--- src/rtl/fft16_frame_capture.sv ---
// Captures one RDY-framed complex result frame from fft16 into a small buffer and
// replays it on request as a START-framed stream, scaled back to the fft16 input width.
module fft16_frame_capture #(
  parameter int NPT    = 16,
  parameter int LOGN   = 4,
  parameter int IW     = 36,
  parameter int OW     = 32,
  parameter int SHIFT  = 4,
  parameter int BITREV = 0
) (
  input  logic          CLK,
  input  logic          RST,
  input  logic          ED,
  input  logic          RDY,
  input  logic [IW-1:0] DIReal,
  input  logic [IW-1:0] DIImag,
  input  logic          RD_REQ,
  output logic          FULL,
  output logic          START,
  output logic          VALID,
  output logic [OW-1:0] DOReal,
  output logic [OW-1:0] DOImag,
  output logic          OVR
);

  // One spare bit beyond the wider of IW/OW keeps the saturation compare signed-safe.
  localparam int WW = ((IW > OW) ? IW : OW) + 1;
  localparam logic [LOGN-1:0] LAST = LOGN'(NPT - 1);
  localparam logic signed [WW-1:0] SAT_MAX = {{(WW-OW+1){1'b0}}, {(OW-1){1'b1}}};
  localparam logic signed [WW-1:0] SAT_MIN = {{(WW-OW+1){1'b1}}, {(OW-1){1'b0}}};

  typedef enum logic [1:0] {
    S_IDLE,
    S_CAPT,
    S_FULL,
    S_PLAY
  } state_t;

  state_t          state_q, state_d;
  logic [LOGN-1:0] index_q, index_d;
  logic            ovr_q, ovr_d;
  logic            start_q, start_d;
  logic            valid_q, valid_d;
  logic [OW-1:0]   dore_q, dore_d;
  logic [OW-1:0]   doim_q, doim_d;

  logic signed [IW-1:0] mem_re_q [NPT];
  logic signed [IW-1:0] mem_im_q [NPT];

  logic            we_d;
  logic [LOGN-1:0] waddr_d;
  logic [LOGN-1:0] raddr_d;
  logic [LOGN-1:0] cap_addr;

  function automatic logic [LOGN-1:0] bit_reverse(input logic [LOGN-1:0] a);
    logic [LOGN-1:0] r;
    r = '0;
    for (int i = 0; i < LOGN; i++) begin
      r[i] = a[LOGN-1-i];
    end
    return r;
  endfunction

  // Arithmetic shift (floor) followed by clamp into the signed OW range.
  function automatic logic [OW-1:0] scale_sat(input logic signed [IW-1:0] din);
    logic signed [WW-1:0] ext;
    logic signed [WW-1:0] shr;
    logic [OW-1:0]        res;
    ext = {{(WW-IW){din[IW-1]}}, din};
    shr = ext >>> SHIFT;
    if (shr > SAT_MAX) begin
      res = SAT_MAX[OW-1:0];
    end else if (shr < SAT_MIN) begin
      res = SAT_MIN[OW-1:0];
    end else begin
      res = shr[OW-1:0];
    end
    return res;
  endfunction

  assign cap_addr = (BITREV != 0) ? bit_reverse(index_q) : index_q;

  always_comb begin
    state_d = state_q;
    index_d = index_q;
    ovr_d   = ovr_q;
    start_d = 1'b0;
    valid_d = 1'b0;
    dore_d  = dore_q;
    doim_d  = doim_q;
    we_d    = 1'b0;
    waddr_d = '0;
    raddr_d = '0;

    if (ED) begin
      unique case (state_q)
        S_IDLE: begin
          if (RDY) begin
            we_d    = 1'b1;
            waddr_d = '0;
            index_d = LOGN'(1);
            state_d = S_CAPT;
          end
        end

        S_CAPT: begin
          we_d = 1'b1;
          if (RDY) begin
            // A new frame header mid-capture wins: restart from address 0.
            waddr_d = '0;
            index_d = LOGN'(1);
            ovr_d   = 1'b1;
          end else begin
            waddr_d = cap_addr;
            index_d = index_q + LOGN'(1);
            if (index_q == LAST) begin
              state_d = S_FULL;
            end
          end
        end

        S_FULL: begin
          if (RDY) begin
            ovr_d = 1'b1;
          end
          if (RD_REQ) begin
            raddr_d = '0;
            dore_d  = scale_sat(mem_re_q[raddr_d]);
            doim_d  = scale_sat(mem_im_q[raddr_d]);
            start_d = 1'b1;
            valid_d = 1'b1;
            index_d = '0;
            state_d = S_PLAY;
          end
        end

        S_PLAY: begin
          if (RDY) begin
            ovr_d = 1'b1;
          end
          // index_q is the beat currently on the outputs; the last one retires here.
          if (index_q == LAST) begin
            index_d = '0;
            state_d = S_IDLE;
          end else begin
            raddr_d = index_q + LOGN'(1);
            dore_d  = scale_sat(mem_re_q[raddr_d]);
            doim_d  = scale_sat(mem_im_q[raddr_d]);
            valid_d = 1'b1;
            index_d = raddr_d;
          end
        end

        default: begin
          state_d = S_IDLE;
        end
      endcase
    end
  end

  always_ff @(posedge CLK) begin
    if (RST) begin
      state_q <= S_IDLE;
      index_q <= '0;
      ovr_q   <= 1'b0;
      start_q <= 1'b0;
      valid_q <= 1'b0;
      dore_q  <= '0;
      doim_q  <= '0;
    end else begin
      state_q <= state_d;
      index_q <= index_d;
      ovr_q   <= ovr_d;
      start_q <= start_d;
      valid_q <= valid_d;
      dore_q  <= dore_d;
      doim_q  <= doim_d;
    end
  end

  always_ff @(posedge CLK) begin
    if (we_d && !RST) begin
      mem_re_q[waddr_d] <= DIReal;
      mem_im_q[waddr_d] <= DIImag;
    end
  end

  assign FULL   = (state_q == S_FULL);
  assign START  = start_q;
  assign VALID  = valid_q;
  assign DOReal = dore_q;
  assign DOImag = doim_q;
  assign OVR    = ovr_q;

endmodule

--- config.mk ---
export PLATFORM = asap7
export DESIGN_NAME = fft16_frame_capture
export DESIGN_NICKNAME = d
export VERILOG_FILES = /design/src/rtl/fft16_frame_capture.sv
export SDC_FILE = /design/constraint.sdc
export NUM_CORES = 1
export LEC_CHECK = 0
export ABC_AREA = 1
export BUFFER_PORTS_ARGS = -buffer_cell BUFx2_ASAP7_75t_R
export CORE_ASPECT_RATIO = 1.2
export CORE_MARGIN = 1.2
export CORE_UTILIZATION = 45
export CORNER = BC
export CTS_CLUSTER_DIAMETER = 40
export DETAILED_ROUTE_END_ITERATION = 10
export SLEW_MARGIN = 20
export SYNTH_ARGS = -nofsm -noshare
export SYNTH_HDL_FRONTEND = slang
export SYNTH_SLANG_ARGS = --single-unit
export TNS_END_PERCENT = 20
--- constraint.sdc ---
# times in ps, capacitances in fF
create_clock -name CLK -period 355 [get_ports CLK]
set_input_delay 17.75 -clock CLK [delete_from_list [all_inputs] [get_ports CLK]]
set_output_delay 17.75 -clock CLK [all_outputs]
set_load 1 [all_outputs]
Yosys cells after proc, flatten, opt, wreduce, memory -nomap -nowiden
Memory sizes are Yosys's and may differ from the RTL's.
Cells that the tools add are included.
{ "classes": {"reduce_logical": 11, "eq_ne": 10, "n_lt_le_gt_ge": 8, "add_sub_neg": 1, "mux": 36, "bitwise": 2} }
{ "op_table": {"columns": ["op", "count"], "rows": [
  ["2-to-1 mux 32 bit", 12],
  ["> comparator 32 bit, second input constant", 4],
  ["< comparator 32 bit, second input constant", 4],
  ["case mux 32 bit (2 select lines)", 2],
  ["2-to-1 mux 4 bit", 7],
  ["case mux 4 bit (4 select lines)", 1],
  ["2-to-1 mux 2 bit", 5],
  ["!= test 2 bit, second input constant", 5],
  ["case mux 2 bit (4 select lines)", 1],
  ["2-to-1 mux 1 bit", 6],
  ["AND reduction 3 bit", 2],
  ["AND reduction 6 bit", 1],
  ["OR reduction 3 bit", 2],
  ["adder 4 x 1 -> 4 bit, second input constant", 1],
  ["== test 2 bit, second input constant", 2],
  ["== test 4 bit, second input constant", 1],
  ["case mux 1 bit (2 select lines)", 2],
  ["AND reduction 4 bit", 1],
  ["== test 2 x 1 -> 1 bit, second input constant", 1],
  ["zero test 2 bit", 1],
  ["!= test 2 x 1 -> 1 bit, second input constant", 1],
  ["NOT 1 bit", 2],
  ["nonzero test 2 bit", 1],
  ["OR reduction 2 bit", 1],
  ["2 further kinds", 2]
]} }
{ "totals": {"elab_cells": 77, "n_memories": 2, "ramBits": 1152, "output_inout_bits": 68, "regBits": 73} }
{ "mem_list": {"columns": ["memory", "words", "width", "rd", "rd_clocked_by_memory_dff", "wr", "line", "text"], "rows": [
  ["mem_im_q", 16, 36, 2, 0, 1, "48", "logic signed [IW-1:0] mem_im_q [NPT];"],
  ["mem_re_q", 16, 36, 2, 0, 1, "47", "logic signed [IW-1:0] mem_re_q [NPT];"]
]} }

Depth between registers and ports, before layout
Gate-level depths: netlist (run 1).
An unclocked memory read counts as a cell.
{ "depth": {"word_depth": 7, "ltp_mapped": 12, "ltp_nobuf": 10} }

Worst setup path after synthesis (run 1)
OpenSTA, ideal clock, no wires.
{ "synth_timing": {"path_type": "register to register", "from": "register state_q[0]", "to": "memory mem_im_q[12][29]", "stages_incl_launch_ff": 13, "setup_time_ps": 15.1, "path_buffers": 3, "setup_slack_ps": 124.1, "period_less_slack_ps": 230.9, "t_arrival_ps": 215.9, "cell_sequence": "DFFHQNx1 > INVx3 > NAND2x2 > NAND2x1 > NAND2x2 > INVx1 > AND3x1 > BUFx6f > NAND2x2 > BUFx12f > BUFx6f > NAND2x1 > OA21x2"} }
{ "synth_via": {"elab_chain_cells": 6} }
{ "synth_lines": {"columns": ["element", "line", "text"], "rows": [
  ["start, declared", "39", "state_t state_q, state_d;"],
  ["start signal, assigned", "171", "state_q <= state_d;"],
  ["== test 2 x 1 -> 1 bit or zero test 2 bit (tied branches)", "96", "unique case (state_q)"],
  ["case mux 1 bit (2 select lines)", "96", null],
  ["2-to-1 mux 1 bit", "95", "if (ED) begin"],
  ["logical AND 1 bit", "182", "if (we_d && !RST) begin"],
  ["2-to-1 mux 1 bit", "182", null],
  ["2-to-1 mux 1 bit (not written as such)", "184", "mem_im_q[waddr_d] <= DIImag;"],
  ["end, declared", "48", null]
]} }
Several ways; a longest one is shown, not always the timed one.

Worst setup path after layout (run 1)
{ "layout_timing": {"from": "register state_q[1]", "to": "memory mem_re_q[12][21]"} }
{ "layout_via": {"elab_chain_cells": 6} }
{ "layout_lines": {"columns": ["element", "line", "text"], "rows": [
  ["== test 2 x 1 -> 1 bit or zero test 2 bit (tied branches)", "96", null],
  ["case mux 1 bit (2 select lines)", "96", null],
  ["2-to-1 mux 1 bit", "95", null],
  ["logical AND 1 bit", "182", null],
  ["2-to-1 mux 1 bit", "182", null],
  ["2-to-1 mux 1 bit (not written as such)", "183", "mem_re_q[waddr_d] <= DIReal;"],
  ["end, declared", "47", null]
]} }
Several ways; a longest one is shown, not always the timed one.

==> results of run 1 <==
==> cells in the final DEF, fill, tap and decap left out, types with 5 or more instances in the layout <==
cell / count
BUFx24_ASAP7_75t_R: 67
AOI22x1_ASAP7_75t_R: 32
OAI22x1_ASAP7_75t_R: 258
AND2x2_ASAP7_75t_R: 6
BUFx12_ASAP7_75t_R: 15
AND3x1_ASAP7_75t_R: 39
BUFx16f_ASAP7_75t_R: 5
AO21x1_ASAP7_75t_R: 610
DFFHQNx1_ASAP7_75t_R: 1095
INVx3_ASAP7_75t_R: 12
NOR2x1_ASAP7_75t_R: 1120
NAND2x2_ASAP7_75t_R: 15
OAI21x1_ASAP7_75t_R: 322
NAND2x1_ASAP7_75t_R: 581
BUFx2_ASAP7_75t_R: 478
OA21x2_ASAP7_75t_R: 545
BUFx3_ASAP7_75t_R: 113
NOR3x1_ASAP7_75t_R: 193
BUFx6f_ASAP7_75t_R: 86
NOR2x2_ASAP7_75t_R: 10
INVx1_ASAP7_75t_R: 241
AOI21x1_ASAP7_75t_R: 130
==> synthesized netlist by cell type, types with 2 or more instances <==
master / number / share of area
AO22x1_ASAP7_75t_R: 3 / 0.00051
NAND2x2_ASAP7_75t_R: 8 / 0.0015
OA21x2_ASAP7_75t_R: 545 / 0.072
INVx1_ASAP7_75t_R: 244 / 0.014
BUFx5_ASAP7_75t_R: 5 / 0.00076
OAI21x1_ASAP7_75t_R: 322 / 0.049
AO21x1_ASAP7_75t_R: 610 / 0.069
XOR2x2_ASAP7_75t_R: 3 / 0.00063
INVx2_ASAP7_75t_R: 3 / 0.00023
OAI22x1_ASAP7_75t_R: 258 / 0.049
NOR2x1_ASAP7_75t_R: 1127 / 0.13
BUFx4_ASAP7_75t_R: 3 / 0.00040
OA211x2_ASAP7_75t_R: 2 / 0.00030
BUFx12f_ASAP7_75t_R: 18 / 0.0061
BUFx2_ASAP7_75t_R: 297 / 0.028
NOR2x2_ASAP7_75t_R: 3 / 0.00057
BUFx3_ASAP7_75t_R: 157 / 0.018
BUFx4f_ASAP7_75t_R: 23 / 0.0035
NAND2x1_ASAP7_75t_R: 588 / 0.067
AOI21x1_ASAP7_75t_R: 130 / 0.020
AND3x1_ASAP7_75t_R: 39 / 0.0044
AOI22x1_ASAP7_75t_R: 32 / 0.0061
NOR3x1_ASAP7_75t_R: 193 / 0.040
BUFx6f_ASAP7_75t_R: 10 / 0.0019
DFFHQNx1_ASAP7_75t_R: 1097 / 0.42
AND2x2_ASAP7_75t_R: 10 / 0.0011
==> critical path: stages, from the launching register on <==
cell and delay [ps]:
DFFHQNx1_ASAP7_75t_R 66, NAND2x2_ASAP7_75t_R 33, NOR2x2_ASAP7_75t_R 14, NAND2x1_ASAP7_75t_R 18, AND3x1_ASAP7_75t_R 47, NAND2x2_ASAP7_75t_R 31, BUFx6f_ASAP7_75t_R 28, NAND2x1_ASAP7_75t_R 25
OA21x2_ASAP7_75t_R 18, BUFx2_ASAP7_75t_R 13
==> final cells by class <==
type                    instances  share of cell area
inverters                     248             0.01328
well taps                     418             0.01468
clock buffers                  91             0.03932
flip-flops and latches       1097              0.3854
repair buffers                676             0.07154
multi-input cells            3877              0.4741
clock inverters                14            0.001633
==> per-layer routing <==
metal,global-route usage,wire length (µm),vias up
M1,-,-,19367
M2,0.2554,7185,28144
M3,0.2235,8557,1820
M4,0.01479,1014,193
M5,0.01386,308,0
M6,0,0,0
M7,0,0,-
==> worst paths after layout <==
check	start	end	slack [ps]	cells after the start
worst min-delay path	DIReal[34]	mem_re_q[7][34]	11	5
worst min register to register	mem_re_q[12][14]	mem_re_q[12][14]	47	2
worst max register to register	state_q[1]	mem_re_q[12][21]	2	9
worst max-delay path	state_q[1]	mem_re_q[12][21]	2	9
==> per-stage QoR <==
stage / utilization / hold slack (ps) / setup slack (ps) / total power [mW]
6_report: 0.4891 / 10.57 / 1.924 / 10.53
5_1_grt: 0.4891 / 4.474 / 2.127 / 10.74
4_1_cts: 0.4891 / 0.1038 / 27.79 / 10.58
3_5_place_dp: 0.4547 / 32.45 / 38.46 / 6.108
3_3_place_gp: 0.4547 / 32.17 / 37.79 / 6.104
2_1_floorplan: - / 18.31 / 124.1 / 5.958
==> what timing repair did <==
item	in CTS	in global routing
endpoints found under the hold margin	1097	0
gates resized for setup	0	0
hold buffers	336	0
==> report_power, final <==
part / internal (mW) / leakage (nW) / switching (mW)
Sequential: 4.78 / 142 / 0.0751
Clock: 2.78 / 34.5 / 1.74
Combinational: 0.504 / 378 / 0.646
==> state kept, by name (all words and copies together), names as in the netlist <==
| name | count |
|---|---|
| state_q | 2 |
| DOReal | 32 |
| START | 1 |
| mem_im_q | 512 |
| DOImag | 32 |
| cap_addr | 4 |
| VALID | 1 |
| mem_re_q | 512 |
| OVR | 1 |
==> logic make-up after synthesis <==
kind of cell	share of synthesized area
buf+inv	0.07295
flops	0.4163
simple gates	0.2434
compound gates	0.2665
xor+xnor	0.0008348
==> run summary, run 1 <==
CTS
• **CTS tree** built
• **number of buffers added for setup after CTS** 0
• **number of sinks handled by clock tree synthesis** 1097
• **root buffer selected by CTS** BUFx16f_ASAP7_75t_R
• **number of buffers inserted during clock tree synthesis** 56
• **clock transition at the registers of the reported paths** 16 ps
• **CTS H-Tree Depth** 2
• **Max Buffers Root-to-Sink** 3
• **clock insertion delay at the later pin of the skew report** 84 ps

STA
• **worst clock skew** 13.54 ps
• **final count of pins violating max slew** 0
• **final hold violation count** 0
• **total negative slack for setup checks** 0 ps
• **final setup violating endpoints** 0
• **Final Cycle Share** 0.9946
• **Period minus WS final** 353.1 ps
• **RSZ-0062 raised after global routing** false
• **Tightest Pin Transition** 252.8 ps
• **achievable frequency** 2.832 GHz
• **headroom to the max-slew limit** 0.2101

Global routing
• **global-route usage over all layers** 0.1051
• **wire length of the first global-routing pass** 25720 µm
• **total congestion overflow** 0
• **vias in the first global route** 44721
• **maximum number of pins on one net before global-route repair** 82

Floorplanning
• **total die area** 1913 µm²
• **boundary pin count** 145
• **number of placement rows** 167
• **floorplan die height** 47.67 µm
• **x dimension of the die** 40.12 µm
• **effective utilization at floorplan** 0.4528
• **placeable core region** 1697 µm²

Yosys
• **dominant synthesized flop cell** DFFHQNx1_ASAP7_75t_R
• **Yosys cell types** 31
• **post-synthesis net count** 5812
• **number of synthesized register bits** 1097
• **Mean Syn Cell Area** 0.1340 µm²
• **proportion of register bits with asynchronous set or reset after synthesis** 0
• **sequential cell area fraction in the yosys report** 0.4163
• **cell area after technology mapping** 768.5 µm²
• **total of warnings raised by yosys** 1
• **instance count of the mapped netlist** 5735

Setup path
• **nature of the critical path endpoint** flip-flop
• **kind of start point of the critical path** flip-flop
• **data arrival time at the worst-slack endpoint** 421 ps
• **CP max FO** 40
• **critical path class** flip-flop to flip-flop
• **data required time at the worst endpoint** 423 ps

Placed design
• **Detailed Place HPWL** 10500 µm
• **gp weighted congestion** 0.5527
• **number of buffers inserted by port buffering** 136
• **Placed Cells incl. Taps** 5980
• **placement-stage cell area** 771.6 µm²

Cells and area
• **nets@finish** 6033
• **post-route insts no fill** 6421
• **Inserted Diodes** 0
• **FF/Latch Area** 319.9 µm²
• **share of layout cells above drive strength 1** 0.2292
• **synthesis-to-finish area growth** 8.022%
• **fill count** 8390
• **Post-Layout Inst Area** 830.1 µm²
• **area of the multi-input gates** 393.6 µm²

Drt
• **via count** 49524
• **drt pass-1 iters** 4
• **routed length per placed instance** 2.658 µm
• **detailed router's first-iteration violation count** 744
• **antenna violation net count after detailed routing** 0
• **post-route DRC violation count** 0
• **routed wire length** 17070 µm
• **via density per instance** 7.713

Flow run
• **count of maximum capacitance violations** 0

Pwr
• **Lkg Pwr** 555.5 nW
• **Power Density** 12680 nW/µm²
• **worst-case vdd ir drop** 8.916 mV

Status
• **run status** finished, final reports clean

Min path
• **class of the tightest hold or removal check** input port to flip-flop

(Power assumes the default switching activity.)
==> run 2: changes to the inputs <==
- ABC_AREA: 1 -> default
==> run summary, run 2 <==
Yosys
• **leading cell types by count after synthesis** DFFHQNx1_ASAP7_75t_R, AO21x1_ASAP7_75t_R, NOR2x1_ASAP7_75t_R
• **Yosys cell types** 36
• **proportion of register bits with asynchronous set or reset after synthesis** 0
• **cell area after technology mapping** 753.1 µm²
• **dominant synthesized flop cell** DFFHQNx1_ASAP7_75t_R
• **Mean Syn Cell Area** 0.1241 µm²
• **sequential cell area fraction in the yosys report** 0.4247
• **post-synthesis net count** 6144
• **instance count of the mapped netlist** 6067
• **leading post-synthesis cells by cell area** DFFHQNx1_ASAP7_75t_R, AO21x1_ASAP7_75t_R, NOR2x1_ASAP7_75t_R
• **number of synthesized register bits** 1097
• **total of warnings raised by yosys** 1
• **area share of the leading cell type in the synthesized netlist** 0.4247
• **most frequent cell after synthesis** DFFHQNx1_ASAP7_75t_R
• **Yosys top cell by area** DFFHQNx1_ASAP7_75t_R

Flow run
• **count of maximum capacitance violations** 0

STA
• **final setup violating endpoints** 0
• **Final Cycle Share** 0.9121
• **headroom to the max-slew limit** 0.1435
• **total negative slack for setup checks** 0 ps
• **final count of pins violating max slew** 0
• **final hold violation count** 0
• **RSZ-0062 raised after global routing** false
• **achievable frequency** 3.088 GHz
• **Period minus WS final** 323.8 ps
• **worst hold slack** 10.99 ps
• **worst clock skew** 10.00 ps
• **Tightest Pin Transition** 274.1 ps

Drt
• **drt pass-1 iters** 4
• **sum of M3 wire segment lengths after detailed routing** 8577 µm
• **post-route M2 wirelength** 7391 µm
• **via count** 52723
• **routed wire length** 17590 µm
• **via density per instance** 7.982
• **detailed router's first-iteration violation count** 1252
• **post-route DRC violation count** 0
• **routed length per placed instance** 2.663 µm
• **antenna violation net count after detailed routing** 0
• **M4 routed wirelength** 1359 µm

Pwr
• **Power Density** 12430 nW/µm²
• **Tot Pwr** 10.01 mW
• **Lkg Pwr** 563.6 nW
• **worst-case vdd ir drop** 5.795 mV

Setup path
• **CP max FO** 22
• **nature of the critical path endpoint** flip-flop
• **kind of start point of the critical path** flip-flop
• **critical path class** flip-flop to flip-flop
• **data required time at the worst endpoint** 418 ps
• **data arrival time at the worst-slack endpoint** 387 ps

CTS
• **number of sinks handled by clock tree synthesis** 1097
• **clock transition at the registers of the reported paths** 17 ps
• **post-CTS resize count** 0
• **CTS H-Tree Depth** 2
• **number of buffers inserted during clock tree synthesis** 55
• **Max Buffers Root-to-Sink** 3
• **clock insertion delay at the later pin of the skew report** 77 ps
• **root buffer selected by CTS** BUFx16f_ASAP7_75t_R
• **CTS tree** built

Cells and area
• **largest registers ranked by flip-flop count** mem_im_q x512, mem_re_q x512
• **nets@finish** 6224
• **share of layout cells above drive strength 1** 0.2500
• **Inserted Diodes** 0
• **commonest non-fill, non-tap cells in the layout** DFFHQNx1_ASAP7_75t_R, AO21x1_ASAP7_75t_R, NOR2x1_ASAP7_75t_R
• **commonest non-fill, non-tap cell in the layout** DFFHQNx1_ASAP7_75t_R
• **synthesis-to-finish area growth** 6.940%

Floorplanning
• **placeable core region** 1660 µm²
• **x dimension of the die** 39.75 µm
• **floorplan die height** 47.21 µm
• **boundary pin count** 145
• **effective utilization at floorplan** 0.4537
• **number of placement rows** 165
• **total die area** 1877 µm²

Global routing
• **total congestion overflow** 0
• **wire length of the first global-routing pass** 26050 µm
• **global-route usage over all layers** 0.1086
• **vias in the first global route** 45973
• **maximum number of pins on one net before global-route repair** 119

Status
• **run status** finished, final reports clean

Min path
• **class of the tightest hold or removal check** input port to flip-flop

Placed design
• **gp weighted congestion** 0.5555
• **number of buffers inserted by port buffering** 136
• **Detailed Place HPWL** 10310 µm

run 2: changes by cell type after synthesis, moves of 256 or more:
| cell | previous run | this run |
|---|---|---|
| OA211x2_ASAP7_75t_R | 2 | 446 |
| NOR2x1_ASAP7_75t_R | 1127 | 710 |
| AO21x1_ASAP7_75t_R | 610 | 963 |
| OA21x2_ASAP7_75t_R | 545 | 200 |
| INVx1_ASAP7_75t_R | 244 | 584 |
| OAI22x1_ASAP7_75t_R | 258 | 2 |
run 2: worst max-delay path: stages (launching register included):
cell and delay (ps):
DFFHQNx1_ASAP7_75t_R 65, INVx1_ASAP7_75t_R 34, AND3x1_ASAP7_75t_R 40, AND2x2_ASAP7_75t_R 52
NAND2x2_ASAP7_75t_R 45, BUFx3_ASAP7_75t_R 37, AO21x1_ASAP7_75t_R 20
run 2: report_power, final:
group | total (mW) | internal [mW] | switching, mW
combinational | 0.862 | 0.404 | 0.457
sequential | 4.98 | 4.87 | 0.110
clock | 4.17 | 2.47 | 1.70
run 2: per-layer routing:
| metal | up-vias | share of wire | track usage |
|---|---|---|---|
| M1 | 20566 | - | - |
| M2 | 29505 | 0.42 | 0.2726 |
| M3 | 2442 | 0.49 | 0.2252 |
| M4 | 210 | 0.077 | 0.01513 |
| M5 | 0 | 0.015 | 0.01281 |
| M6 | 0 | 0 | 0 |
| M7 | - | 0 | 0 |
run 2: metrics by stage:
step           instances  utilization  area [µm²]  setup slack [ps]
6_report            6605       0.4852       805.4             31.20
5_1_grt             6605       0.4852       805.4             22.45
4_1_cts             6604       0.4850       805.1             33.93
3_5_place_dp        6186       0.4526       751.2             35.83
3_3_place_gp        6186       0.4526       751.2             38.99
2_1_floorplan       6067            -       753.1             136.9
run 2: worst paths after layout:
kind,end,cells past startpoint,slack [ps],startpoint
setup / recovery,mem_re_q[9][8],6,31,state_q[0]
hold / removal,mem_im_q[6][30],5,11,DIImag[30]
setup reg to reg,mem_re_q[9][8],6,31,state_q[0]
hold reg to reg,mem_re_q[4][13],1,35,mem_re_q[4][13]
run 2: kinds of logic after synthesis:
family | Yosys count | share of synthesized area
buf+inv | 1177 | 0.09308
xor+xnor | 2 | 0.0004453
flops | 1097 | 0.4247
simple gates | 1979 | 0.2342
compound gates | 1812 | 0.2476
run 2: cell type report:
class / count / area (µm²)
inverter: 586 / 25.73
clock inverter: 14 / 1.516
clock buffer: 88 / 29.32
tap: 413 / 12.04
multi-input combinational: 3793 / 364.7
sequential: 1097 / 320.0
timing repair buffer: 614 / 52.14
fill: 8449 / 854.5
run 2: timing repair:
item / in CTS / in global routing
hold buffers: 316 / 0
hold endpoints to repair: 1036 / 0
setup buffers: 0 / 0
